--- src/rtl/sync_fifo_mw.sv ---
// Multi-lane synchronous FIFO: accepts 0..N words and delivers 0..M words per cycle,
// with any-depth pointer wrap, almost-full/empty thresholds, sticky error flags and flush.
module sync_fifo_mw #(
  parameter int DATA_WIDTH = 8,
  parameter int DEPTH      = 32,
  parameter int N          = 4,
  parameter int M          = 2,
  parameter int AF_THRESH  = 24,
  parameter int AE_THRESH  = 2,
  parameter int INIT_FIFO  = 0
) (
  input  logic                         clk,
  input  logic                         rst_n,
  input  logic                         flush,
  input  logic [N*DATA_WIDTH-1:0]      data_in,
  input  logic [$clog2(N+1)-1:0]       wr_cnt,
  output logic [$clog2(N+1)-1:0]       slots_avail,
  output logic [M*DATA_WIDTH-1:0]      data_out,
  input  logic [$clog2(M+1)-1:0]       rd_cnt,
  output logic [$clog2(M+1)-1:0]       words_avail,
  output logic [$clog2(DEPTH+1)-1:0]   fill,
  output logic                         afull,
  output logic                         aempty,
  output logic                         overflow,
  output logic                         underflow,
  input  logic                         err_clr
);

  localparam int CW = $clog2(N+1);
  localparam int RW = $clog2(M+1);
  localparam int FW = $clog2(DEPTH+1);
  localparam int PW = $clog2(DEPTH);

  logic [DATA_WIDTH-1:0] mem_r [DEPTH];
  logic [PW-1:0]         wr_ptr_r;
  logic [PW-1:0]         rd_ptr_r;
  logic [FW-1:0]         fill_r;
  logic                  overflow_r;
  logic                  underflow_r;

  logic [FW-1:0]         space_s;
  logic                  wr_ok_s;
  logic                  rd_ok_s;
  logic [CW-1:0]         wr_acc_s;
  logic [RW-1:0]         rd_acc_s;

  // Wrap by subtraction so non-power-of-two depths index correctly.
  function automatic logic [PW-1:0] ptr_add(input logic [PW-1:0] ptr, input logic [PW:0] k);
    logic [PW:0] sum;
    sum = {1'b0, ptr} + k;
    if (sum >= (PW+1)'(DEPTH)) begin
      ptr_add = PW'(sum - (PW+1)'(DEPTH));
    end else begin
      ptr_add = PW'(sum);
    end
  endfunction

  // Availability, flags and acceptance decisions from registered state only.
  always_comb begin
    space_s = FW'(DEPTH) - fill_r;
    if (space_s >= FW'(N)) begin
      slots_avail = CW'(N);
    end else begin
      slots_avail = CW'(space_s);
    end
    if (fill_r >= FW'(M)) begin
      words_avail = RW'(M);
    end else begin
      words_avail = RW'(fill_r);
    end
    wr_ok_s   = (wr_cnt <= slots_avail);
    rd_ok_s   = (rd_cnt <= words_avail);
    wr_acc_s  = wr_ok_s ? wr_cnt : {CW{1'b0}};
    rd_acc_s  = rd_ok_s ? rd_cnt : {RW{1'b0}};
    fill      = fill_r;
    afull     = (int'(fill_r) >= AF_THRESH);
    aempty    = (int'(fill_r) <= AE_THRESH);
    overflow  = overflow_r;
    underflow = underflow_r;
  end

  // Read lanes beyond the available word count are forced to zero.
  always_comb begin
    data_out = '0;
    for (int i = 0; i < M; i++) begin
      if (RW'(i) < words_avail) begin
        data_out[i*DATA_WIDTH +: DATA_WIDTH] = mem_r[ptr_add(rd_ptr_r, (PW+1)'(i))];
      end else begin
        data_out[i*DATA_WIDTH +: DATA_WIDTH] = {DATA_WIDTH{1'b0}};
      end
    end
  end

  // Pointers, occupancy and sticky error flags; flush outranks everything.
  always_ff @(posedge clk or negedge rst_n) begin
    if (!rst_n) begin
      wr_ptr_r    <= {PW{1'b0}};
      rd_ptr_r    <= {PW{1'b0}};
      fill_r      <= (INIT_FIFO != 0) ? FW'(DEPTH) : {FW{1'b0}};
      overflow_r  <= 1'b0;
      underflow_r <= 1'b0;
    end else if (flush) begin
      wr_ptr_r    <= {PW{1'b0}};
      rd_ptr_r    <= {PW{1'b0}};
      fill_r      <= {FW{1'b0}};
      overflow_r  <= 1'b0;
      underflow_r <= 1'b0;
    end else begin
      wr_ptr_r    <= ptr_add(wr_ptr_r, (PW+1)'(wr_acc_s));
      rd_ptr_r    <= ptr_add(rd_ptr_r, (PW+1)'(rd_acc_s));
      fill_r      <= fill_r + FW'(wr_acc_s) - FW'(rd_acc_s);
      overflow_r  <= (!wr_ok_s) | (overflow_r & !err_clr);
      underflow_r <= (!rd_ok_s) | (underflow_r & !err_clr);
    end
  end

  // Storage: only whole accepted writes land, lane 0 at wr_ptr.
  always_ff @(posedge clk or negedge rst_n) begin
    if (!rst_n) begin
      for (int j = 0; j < DEPTH; j++) begin
        mem_r[j] <= (INIT_FIFO != 0) ? DATA_WIDTH'(j) : {DATA_WIDTH{1'b0}};
      end
    end else begin
      for (int i = 0; i < N; i++) begin
        if (!flush && wr_ok_s && (CW'(i) < wr_cnt)) begin
          mem_r[ptr_add(wr_ptr_r, (PW+1)'(i))] <= data_in[i*DATA_WIDTH +: DATA_WIDTH];
        end
      end
    end
  end

endmodule
--- config.mk ---
export PLATFORM = ihp-sg13g2
export DESIGN_NAME = sync_fifo_mw
export DESIGN_NICKNAME = d
export VERILOG_FILES = /design/src/rtl/sync_fifo_mw.sv
export SDC_FILE = /design/constraint.sdc
export NUM_CORES = 1
export LEC_CHECK = 0
export BUFFER_PORTS_ARGS = -buffer_cell sg13g2_buf_1
export CAP_MARGIN = 40
export CELL_PAD_IN_SITES_DETAIL_PLACEMENT = 0
export CELL_PAD_IN_SITES_GLOBAL_PLACEMENT = 1
export CORE_UTILIZATION = 51
export CTS_CLUSTER_DIAMETER = 40
export CTS_CLUSTER_SIZE = 4
export DETAILED_ROUTE_END_ITERATION = 8
export PLACE_DENSITY = 0.79
export SKIP_LAST_GASP = 1
export SLEW_MARGIN = 0
export SYNTH_ARGS = -nofsm -noshare
export SYNTH_HDL_FRONTEND = slang
export SYNTH_SLANG_ARGS = --single-unit
--- constraint.sdc ---
create_clock -name clk -period 2.45 [get_ports clk]
set_input_delay 0.49 -clock clk [delete_from_list [all_inputs] [get_ports clk]]
set_output_delay 0.49 -clock clk [all_outputs]
set_load 0.005 [all_outputs]
# Yosys cells after proc, flatten, opt, wreduce, memory -nomap -nowiden
# Cells that the tools add are included.
# totals
latch_bits	0
romBits	0
regBits	274
memories	0
wordCells	154
ram_bits	0
# classes
shift	0
n_eq_ne	0
n_div	0
n_lt_le_gt_ge	30
n_bitwise	10
muxes	47
n_mul	0
add_sub_neg	17
reduce_logical	13
# ops
cell	count
256-bit bitwise mux	4
256-bit two-way mux	4
8-bit demux with 5-bit select	4
8-bit binary-select mux with 5-bit select	2
5-bit two-way mux	16
8-bit two-way mux	10
6-bit greater-or-equal comparator (second input constant)	12
5-bit by 1-bit subtractor with 5-bit output (second input constant)	8
5-bit NOT with 6-bit output	6
6-bit by 1-bit < comparator with 1-bit output (second input constant)	4
5-bit by 1-bit adder with 6-bit output (second input constant)	2
5-bit by 2-bit adder with 6-bit output (second input constant)	2
5-bit by 6-bit greater-or-equal comparator with 1-bit output (second input constant)	2
1-bit logical AND	9
5-bit by 2-bit adder with 6-bit output	1
5-bit by 3-bit adder with 6-bit output	1
6-bit by 3-bit adder with 6-bit output	1
6-bit by 2-bit greater-or-equal comparator with 1-bit output (second input constant)	1
6-bit by 3-bit greater-or-equal comparator with 1-bit output (second input constant)	1
6-bit by 5-bit greater-or-equal comparator with 1-bit output (second input constant)	1
6-bit by 2-bit less-or-equal comparator with 1-bit output (second input constant)	1
1-bit by 3-bit < comparator with 1-bit output (first input constant)	2
2-bit by 3-bit < comparator with 1-bit output (first input constant)	2
3-bit two-way mux	2
11 further kinds	19

# Logic depth before layout (Yosys ltp)
# Gate-level depths: netlist (run 1).
# depth
depth_word	20
mapped_depth	17

# Least setup slack after synthesis (run 1)
# OpenSTA, ideal clock, no wires.
# synth_timing
path_type	input to register
startpoint	input wr_cnt[0]
endpoint	register mem_r[46] (netlist bit)
t_required_ps	2333
setup_slack_ps	399
path_buffers	7
setup_ps	117
arrival_ps	1934
stages	15
cell_sequence	buf_2 nor2_1 nor3_1 a221oi_1 buf_4 o21ai_1 buf_8 or2_2 buf_16 buf_16 nor2_2 buf_8 nor4_2 buf_8 a21o_1
# synth_between
elab_chain_len	10
word_cells_on_any_way	17
classes_between	5 x order compare; 7 x mux; 5 x reduce/logical
# synth_lines
element	line	source
from (decl)	16	input logic [$clog2(N+1)-1:0] wr_cnt,
3-bit less-or-equal comparator	71	wr_ok_s = (wr_cnt <= slots_avail);
1-bit logical AND (2 in series)	125	if (!flush && wr_ok_s && (CW'(i) < wr_cnt)) begin
256-bit two-way mux	125	
256-bit bitwise mux	126	mem_r[ptr_add(wr_ptr_r, (PW+1)'(i))] <= data_in[i*DATA_WIDTH +: DATA_WIDTH];
256-bit two-way mux	125	
256-bit bitwise mux	126	
256-bit two-way mux	125	
256-bit bitwise mux	126	
256-bit two-way mux *	125	
to (signal, indexed assignment)	121	mem_r[j] <= (INIT_FIFO != 0) ? DATA_WIDTH'(j) : {DATA_WIDTH{1'b0}};
to (signal, indexed assignment)	126	
to (decl)	34	logic [DATA_WIDTH-1:0] mem_r [DEPTH];
# Every way passes the cells marked *; elsewhere a longest branch is shown, timed or not.

# Worst setup path after layout (run 1)
# layout_timing
startpoint	register rd_ptr_r[1]
endpoint	output data_out[13]
# layout_between
elab_chain_len	9
word_cells_on_any_way	10
classes_between	2 x add/sub; 1 x order compare; 6 x mux; 1 x bitwise
# layout_lines
element	line	source
from (decl)	36	logic [PW-1:0] rd_ptr_r;
from (signal assigned)	98	rd_ptr_r <= {PW{1'b0}};
from (signal assigned)	104	rd_ptr_r <= {PW{1'b0}};
from (signal assigned)	110	rd_ptr_r <= ptr_add(rd_ptr_r, (PW+1)'(rd_acc_s));
5-bit by 1-bit adder with 6-bit output *	50	sum = {1'b0, ptr} + k;
5-bit by 1-bit subtractor with 5-bit output / 6-bit greater-or-equal comparator (equally long branches)	52, 51	
5-bit two-way mux *	51	if (sum >= (PW+1)'(DEPTH)) begin
5-bit two-way mux *	86	if (RW'(i) < words_avail) begin
5-bit NOT with 6-bit output (not written as such) *	87	data_out[i*DATA_WIDTH +: DATA_WIDTH] = mem_r[ptr_add(rd_ptr_r, (PW+1)'(i))];
8-bit binary-select mux with 5-bit select *	87	
8-bit two-way mux (not written as such) * (2 in series)	87	
8-bit two-way mux *	86	
to (decl)	18	output logic [M*DATA_WIDTH-1:0] data_out,
# Every way passes the cells marked *; elsewhere a longest branch is shown, timed or not. The select of a mux whose other input is x is not followed.

==> run metrics, run 1 <==
status=finished with violations; violated checks=fanout limit; Multi-input gate area=21,800 um2; Vias/cell=7.98; placed instance count=2,689; total of max-cap violations=0; die area=97,900 um2; number of max-fanout violations in the final report=1; crit-path max cell delay=300 ps; final wirelength=122,000 um; Slew HR=81.3%; Post-route DRC=0; Worst Setup Path Type=reg -> out; clock latency on the worst-skew pair=320 ps; wl on Metal2=52,200 um; post-synth net total=2,581; initial cell density of the core=51.4%; GRT Overall Usage=16.0%; Synth Warn #=1; cell row count=73; Post-synth top flop=dfrbpq_1; CP max stage cell=mux4_1; overall power=20.9 mW; first-pass GRT wire length=177,000 um; initial antenna violation count=0; FF+latch area=13,400 um2; Max Clk Rate=424 MHz; Seq/Total Area, Yosys=34.1%; post-synthesis cell type count=36; placed instance area=39,600 um2; syn avg cell area=15.5 um2; initial DRC count=2,414; total gr overflow=0; CP endpoint kind=primary output; synthesis-to-finish area growth=13.0%; Metal3 routed WL=54,200 um; Die Wd=313 um; Max Slew Vio Count=0; Syn Inst Count=2,540; leakage=2310 nW; drt first pass iters=5; CP Data Arrival Time=1870 ps; final hold vios=0; maximum vdd drop=0.0167 V; unrepaired setup endpoints after global routing=true; share of layout cells above drive strength 1=15.5%; post-route cell area=44,500 um2; commonest non-fill, non-tap cell in the layout=nand2_1; via count=22,600; TritonCTS buffer count=97; Top Layer Used=Metal5; port buffer count=71; Antenna diodes=0; CTS clk-pin slew, worst paths=20 ps; post-route ant nets=0; Hold Path Class=reg -> reg; P per Cell Area=469 nW/um2; hold_buf cts=0; most frequent cells in the layout=nand2_1, buf_1, dfrbpq_1; layout net count=2,842; Die Y=313 um; CTS H-tree depth=4; setup TNS=0 ps; largest net degree at the start of global routing=17; Netlist Area Pre-Place=39,400 um2; number of clock sinks=274; CTS tree=built; vias in the first global route=21,700; CP max FO=8; Core ar.=76,600 um2; drt wl/cell=43.0 um; Synth Register Bits=274; crit start category=flip-flop; I/O pins=72; tap cell count=0; worst-path cell chain=buf_1 > buf_4 > buf_2 > mux4_1 > mux4_1 > a21oi_1 > nor2_2 > buf_1; root buf cell=buf_16; Least-Margin Pin Slew=468 ps; Layout Skew=7.31 ps; Worst EP required=1960 ps; CTS max path bufs=3; GPL Wtd Cong=0.574; Non-Filler Instances=2,834; HPWL Detailed=94,600 um; Fill cells=4,057; Final period util=96.2%; post-layout minimum cycle time=2360 ps; # setup viols final=0; Metal4 Wirelength=14,500 um
-- through the flow --
stage	setup slack [ps]	utilization, %	hold slack, ps
floorplan	399	-	288
global placement	20.7	51.7	311
detailed placement	-53.1	51.7	317
CTS	0.212	57.8	323
global route	-9.67	58.1	335
finish	93.8	58.1	318
-- Yosys cell counts, drive strengths merged (24+ instances only) --
master | number | share of area [%]
dfrbpq | 274 | 34
o21ai | 42 | 0.97
nand4 | 234 | 6.5
a22oi | 250 | 6.9
nor2 | 188 | 3.6
nor4 | 30 | 1.6
a21oi | 46 | 1.1
buf | 389 | 10
nand2 | 743 | 15
nand2b | 24 | 0.55
mux4 | 144 | 14
a221oi | 24 | 0.88
-- sequential cells by signal, summed over array words and instances, names as in the netlist --
name,cells
underflow,1
rd_ptr_r,5
fill,6
mem_r,256
overflow,1
wr_ptr_r,5
-- layer usage --
| layer | vias to the layer above | GRT usage, % |
|---|---|---|
| Metal5 | - | 0.133 |
| Metal4 | 99 | 2.39 |
| Metal3 | 1735 | 25.5 |
| Metal2 | 10800 | 37.2 |
| Metal1 | 9987 | - |
-- layout make-up --
cell class	instances	share of cell area, %
Clock inverter	35	0.473
Clock buffer	97	9.89
Inverter	18	0.220
Multi-Input combinational cell	1859	49.0
Sequential cell	274	30.2
Timing Repair Buffer	551	10.2
-- report_power, final --
group	total, mW	switching (mW)	internal [mW]
clock	7.92	2.14	5.78
sequential	7.84	0.602	7.24
combinational	5.09	2.59	2.50
total	20.9	5.34	15.5
-- cell families after synthesis --
group | after synthesis | share of synthesized area (%)
flops | 274 | 34.1
xor+xnor | 22 | 0.811
mux | 157 | 14.5
simple gates | 1299 | 29.4
compound gates | 381 | 10.4
buf+inv | 407 | 10.7
-- timing repair --
action,CTS,global route
gates resized for setup,25,22
pin swaps,1,3
setup buffers,1,12
endpoints found under the setup margin,15,73
-- final timing paths --
check                             from            to  slack, ps  depth (start not counted)
hold reg to reg               mem_r[0]      mem_r[0]        320                          2
setup reg to reg               fill[1]    mem_r[190]        140                         10
max in group asynchronous        rst_n    mem_r[222]       1100                          4
min in group asynchronous        rst_n    mem_r[111]        600                          1
setup / recovery           rd_ptr_r[1]  data_out[13]         90                          8
hold / removal                mem_r[0]      mem_r[0]        320                          2
-- worst max-delay path, delay by kind of cell, from the launching register on --
family,cells,cell delay [ps]
multiplexers,2,560
AND/OR/NAND/NOR,1,80
buffers and inverters,4,540
AO/OA/AOI/OAI,1,120
flip-flops,1,250
(Power assumes the default switching activity.)
==> run 2: changes to the inputs <==
Settings changed: SETUP_SLACK_MARGIN set to 0.2, SLEW_MARGIN 0 to unset.
==> run 2 against run 1 <==
  * The flow still finishes with violations (fanout limit)
  * Register-to-register slack better by 170 ps
  * First-iteration DRC count down 2.0%
  * Critical endpoint is now data_out[1]
  * Largest power group unchanged
  * Worst hold slack better by 1.9 ps
  * Sequential share of layout area down 0.82 points
  * Largest cell class unchanged
  * Count of clock-buffer cells in the layout unchanged
  * Sequential power about the same
==> run metrics, run 2 (synthesized netlist as in run 1, its figures left out) <==
status=finished with violations; violated checks=fanout limit; number of max-fanout violations in the final report=1 (unchanged); clock latency on the worst-skew pair=320 ps (about the same); leakage=2270 nW (-1.7%); WHS=320 ps (+1.86 ps); CP startpoint=rd_ptr_r[0]; GRT Overall Usage=16.0% (+0.066 points); Die Wd=313 um (unchanged); CTS H-tree depth=4 (unchanged); CP max stage cell=mux4_1; crit-path max cell delay=320 ps (+20 ps); Antenna diodes=0 (unchanged); Die Y=313 um (unchanged); commonest non-fill, non-tap cell in the layout=nand2_1; Least-Margin Pin Slew=474 ps (+6.27 ps); die area=97,900 um2 (unchanged); via count=22,700 (+0.40%); Largest register FFs=256 (unchanged); drt first pass iters=6 (+1); Hold Startpoint=mem_r[17]; Non-Filler Instances=2,863 (+1.0%); Reg2Reg Launch Point=fill[0]; most used cell, CP=mux4_1; Worst Setup Path Type=reg -> out; pre-CTS setup slack=-53.1 ps (unchanged); initial cell density of the core=51.4% (unchanged); largest net degree at the start of global routing=17 (unchanged); GPL Wtd Cong=0.574 (unchanged); unrepaired setup endpoints after global routing=true; maximum vdd drop=0.0167 V (+0.17%); tap cell count=0 (unchanged); port buffer count=71 (unchanged); Core ar.=76,600 um2 (unchanged); total of max-cap violations=0 (unchanged); layout net count=2,871 (+1.0%); setup TNS=0 ps (unchanged); busiest grt layer=Metal2; Metal4 Resource Use GR=2.39% (-0.0043 points); post-route ant nets=0 (unchanged); Final period util=92.1% (-4.1 points); post-layout minimum cycle time=2260 ps (-99.9 ps); Vias/cell=7.93 (-0.61%); post-route worst setup slack=194 ps (+99.9 ps); initial DRC count=2,365 (-2.0%); synthesis-to-finish area growth=16.1%; TritonCTS buffer count=97 (unchanged); drt wl/cell=43.0 um (about the same); Max Clk Rate=443 MHz (+4.4%); Metal3 Use GR=25.6% (+0.086 points); Max Slew Vio Count=0 (unchanged); CTS tree=built; CP max FO=6 (-2); placed instance count=2,689 (unchanged); Slew HR=81.1% (-0.25 points); total gr overflow=0 (unchanged); CTS max path bufs=3 (unchanged); cell row count=73 (unchanged); Layout Skew=9.35 ps (+2.04 ps); P per Cell Area=468 nW/um2 (-0.26%); Fill cells=3,968 (-2.2%); CP Data Arrival Time=1770 ps (-100 ps); CP endpoint kind=primary output; final wirelength=123,000 um (+0.94%); crit start category=flip-flop; HPWL Detailed=94,600 um (unchanged); Top delay family on crit path=multiplexers; Biggest register=mem_r; Hold Path Class=reg -> reg; # setup viols final=0 (unchanged); initial antenna violation count=0 (unchanged); final hold vios=0 (unchanged); I/O pins=72 (unchanged); number of clock sinks=274 (unchanged); Metal2 Use GR=37.4% (+0.16 points); CTS clk-pin slew, worst paths=20 ps (about the same); Worst EP required=1960 ps (about the same); Buf/Inv on CP=3 (-1); vias in the first global route=21,800 (+0.49%); first-pass GRT wire length=178,000 um (+0.40%); most frequent cells in the layout=nand2_1, buf_1, dfrbpq_1; Post-route DRC=0 (unchanged); worst-path cell chain=buf_8 > buf_4 > mux4_1 > mux4_1 > nor2b_2 > a21oi_2 > nor2_2 > buf_2; root buf cell=buf_16; share of layout cells above drive strength 1=18.2% (+2.7 points)
## run 2: changes by cell type in the layout (fill, tap and decap cells not counted), moves of 3 or more
cell / before / now
a21oi_1: 36 / 24
nand2_1: 592 / 589
buf_16: 97 / 110
buf_1: 443 / 422
nor2_2: 25 / 32
nor2b_2: 0 / 4
buf_8: 16 / 38
nor2b_1: 16 / 12
a21oi_2: 10 / 22
nand2_2: 151 / 154
buf_2: 71 / 86
nor2_1: 163 / 156
## run 2: worst paths after layout
check,to,slack (ps),cells after the start
max in group asynchronous,mem_r[222],1090,4
max,data_out[1],190,8
max reg2reg,mem_r[79],310,12
min reg2reg,mem_r[17],320,2
min in group asynchronous,mem_r[111],610,1
min,mem_r[17],320,2
## run 2: tightest hold or removal path: stages (launching register included)
cell and delay [ps]:
dfrbpq_1 170, nand2_1 30, nand4_1 70
## run 2: final cells by class
cell class,count,area (um2),share of cell area (%)
sequential,274,13400,29.4
clock inverter,35,210,0.460
timing repair buffer,580,5630,12.3
multi-input combinational,1859,22000,48.0
inverter,18,98.0,0.214
clock buffer,97,4400,9.62
## run 2: per-stage QoR
stage | util (%) | power [mW] | area, um2
2_1_floorplan | - | 11.1 | 39400
3_3_place_gp | 51.7 | 12.7 | 39600
3_5_place_dp | 51.7 | 12.7 | 39600
4_1_cts | 58.9 | 21.0 | 45100
5_1_grt | 59.7 | 21.9 | 45700
6_report | 59.7 | 21.4 | 45700
## run 2: timing repair
item                                    CTS  global route
endpoints found under the setup margin   88           245
setup buffers                            19            23
resized for setup                       126            72
gates cloned                              0             0
pin swaps                                15            19
hold buffers                              0             0
## run 2: per-layer routing
metal   wire length (um)  up-vias
Metal4             13900       89
Metal5               848        -
Metal3             54800     1680
Metal2             53600    10900
Metal1                 -    10000
## run 2: report_power, final
part	switching, mW	internal (mW)
sequential	0.603	7.24
clock	2.14	5.78
combinational	2.71	2.90
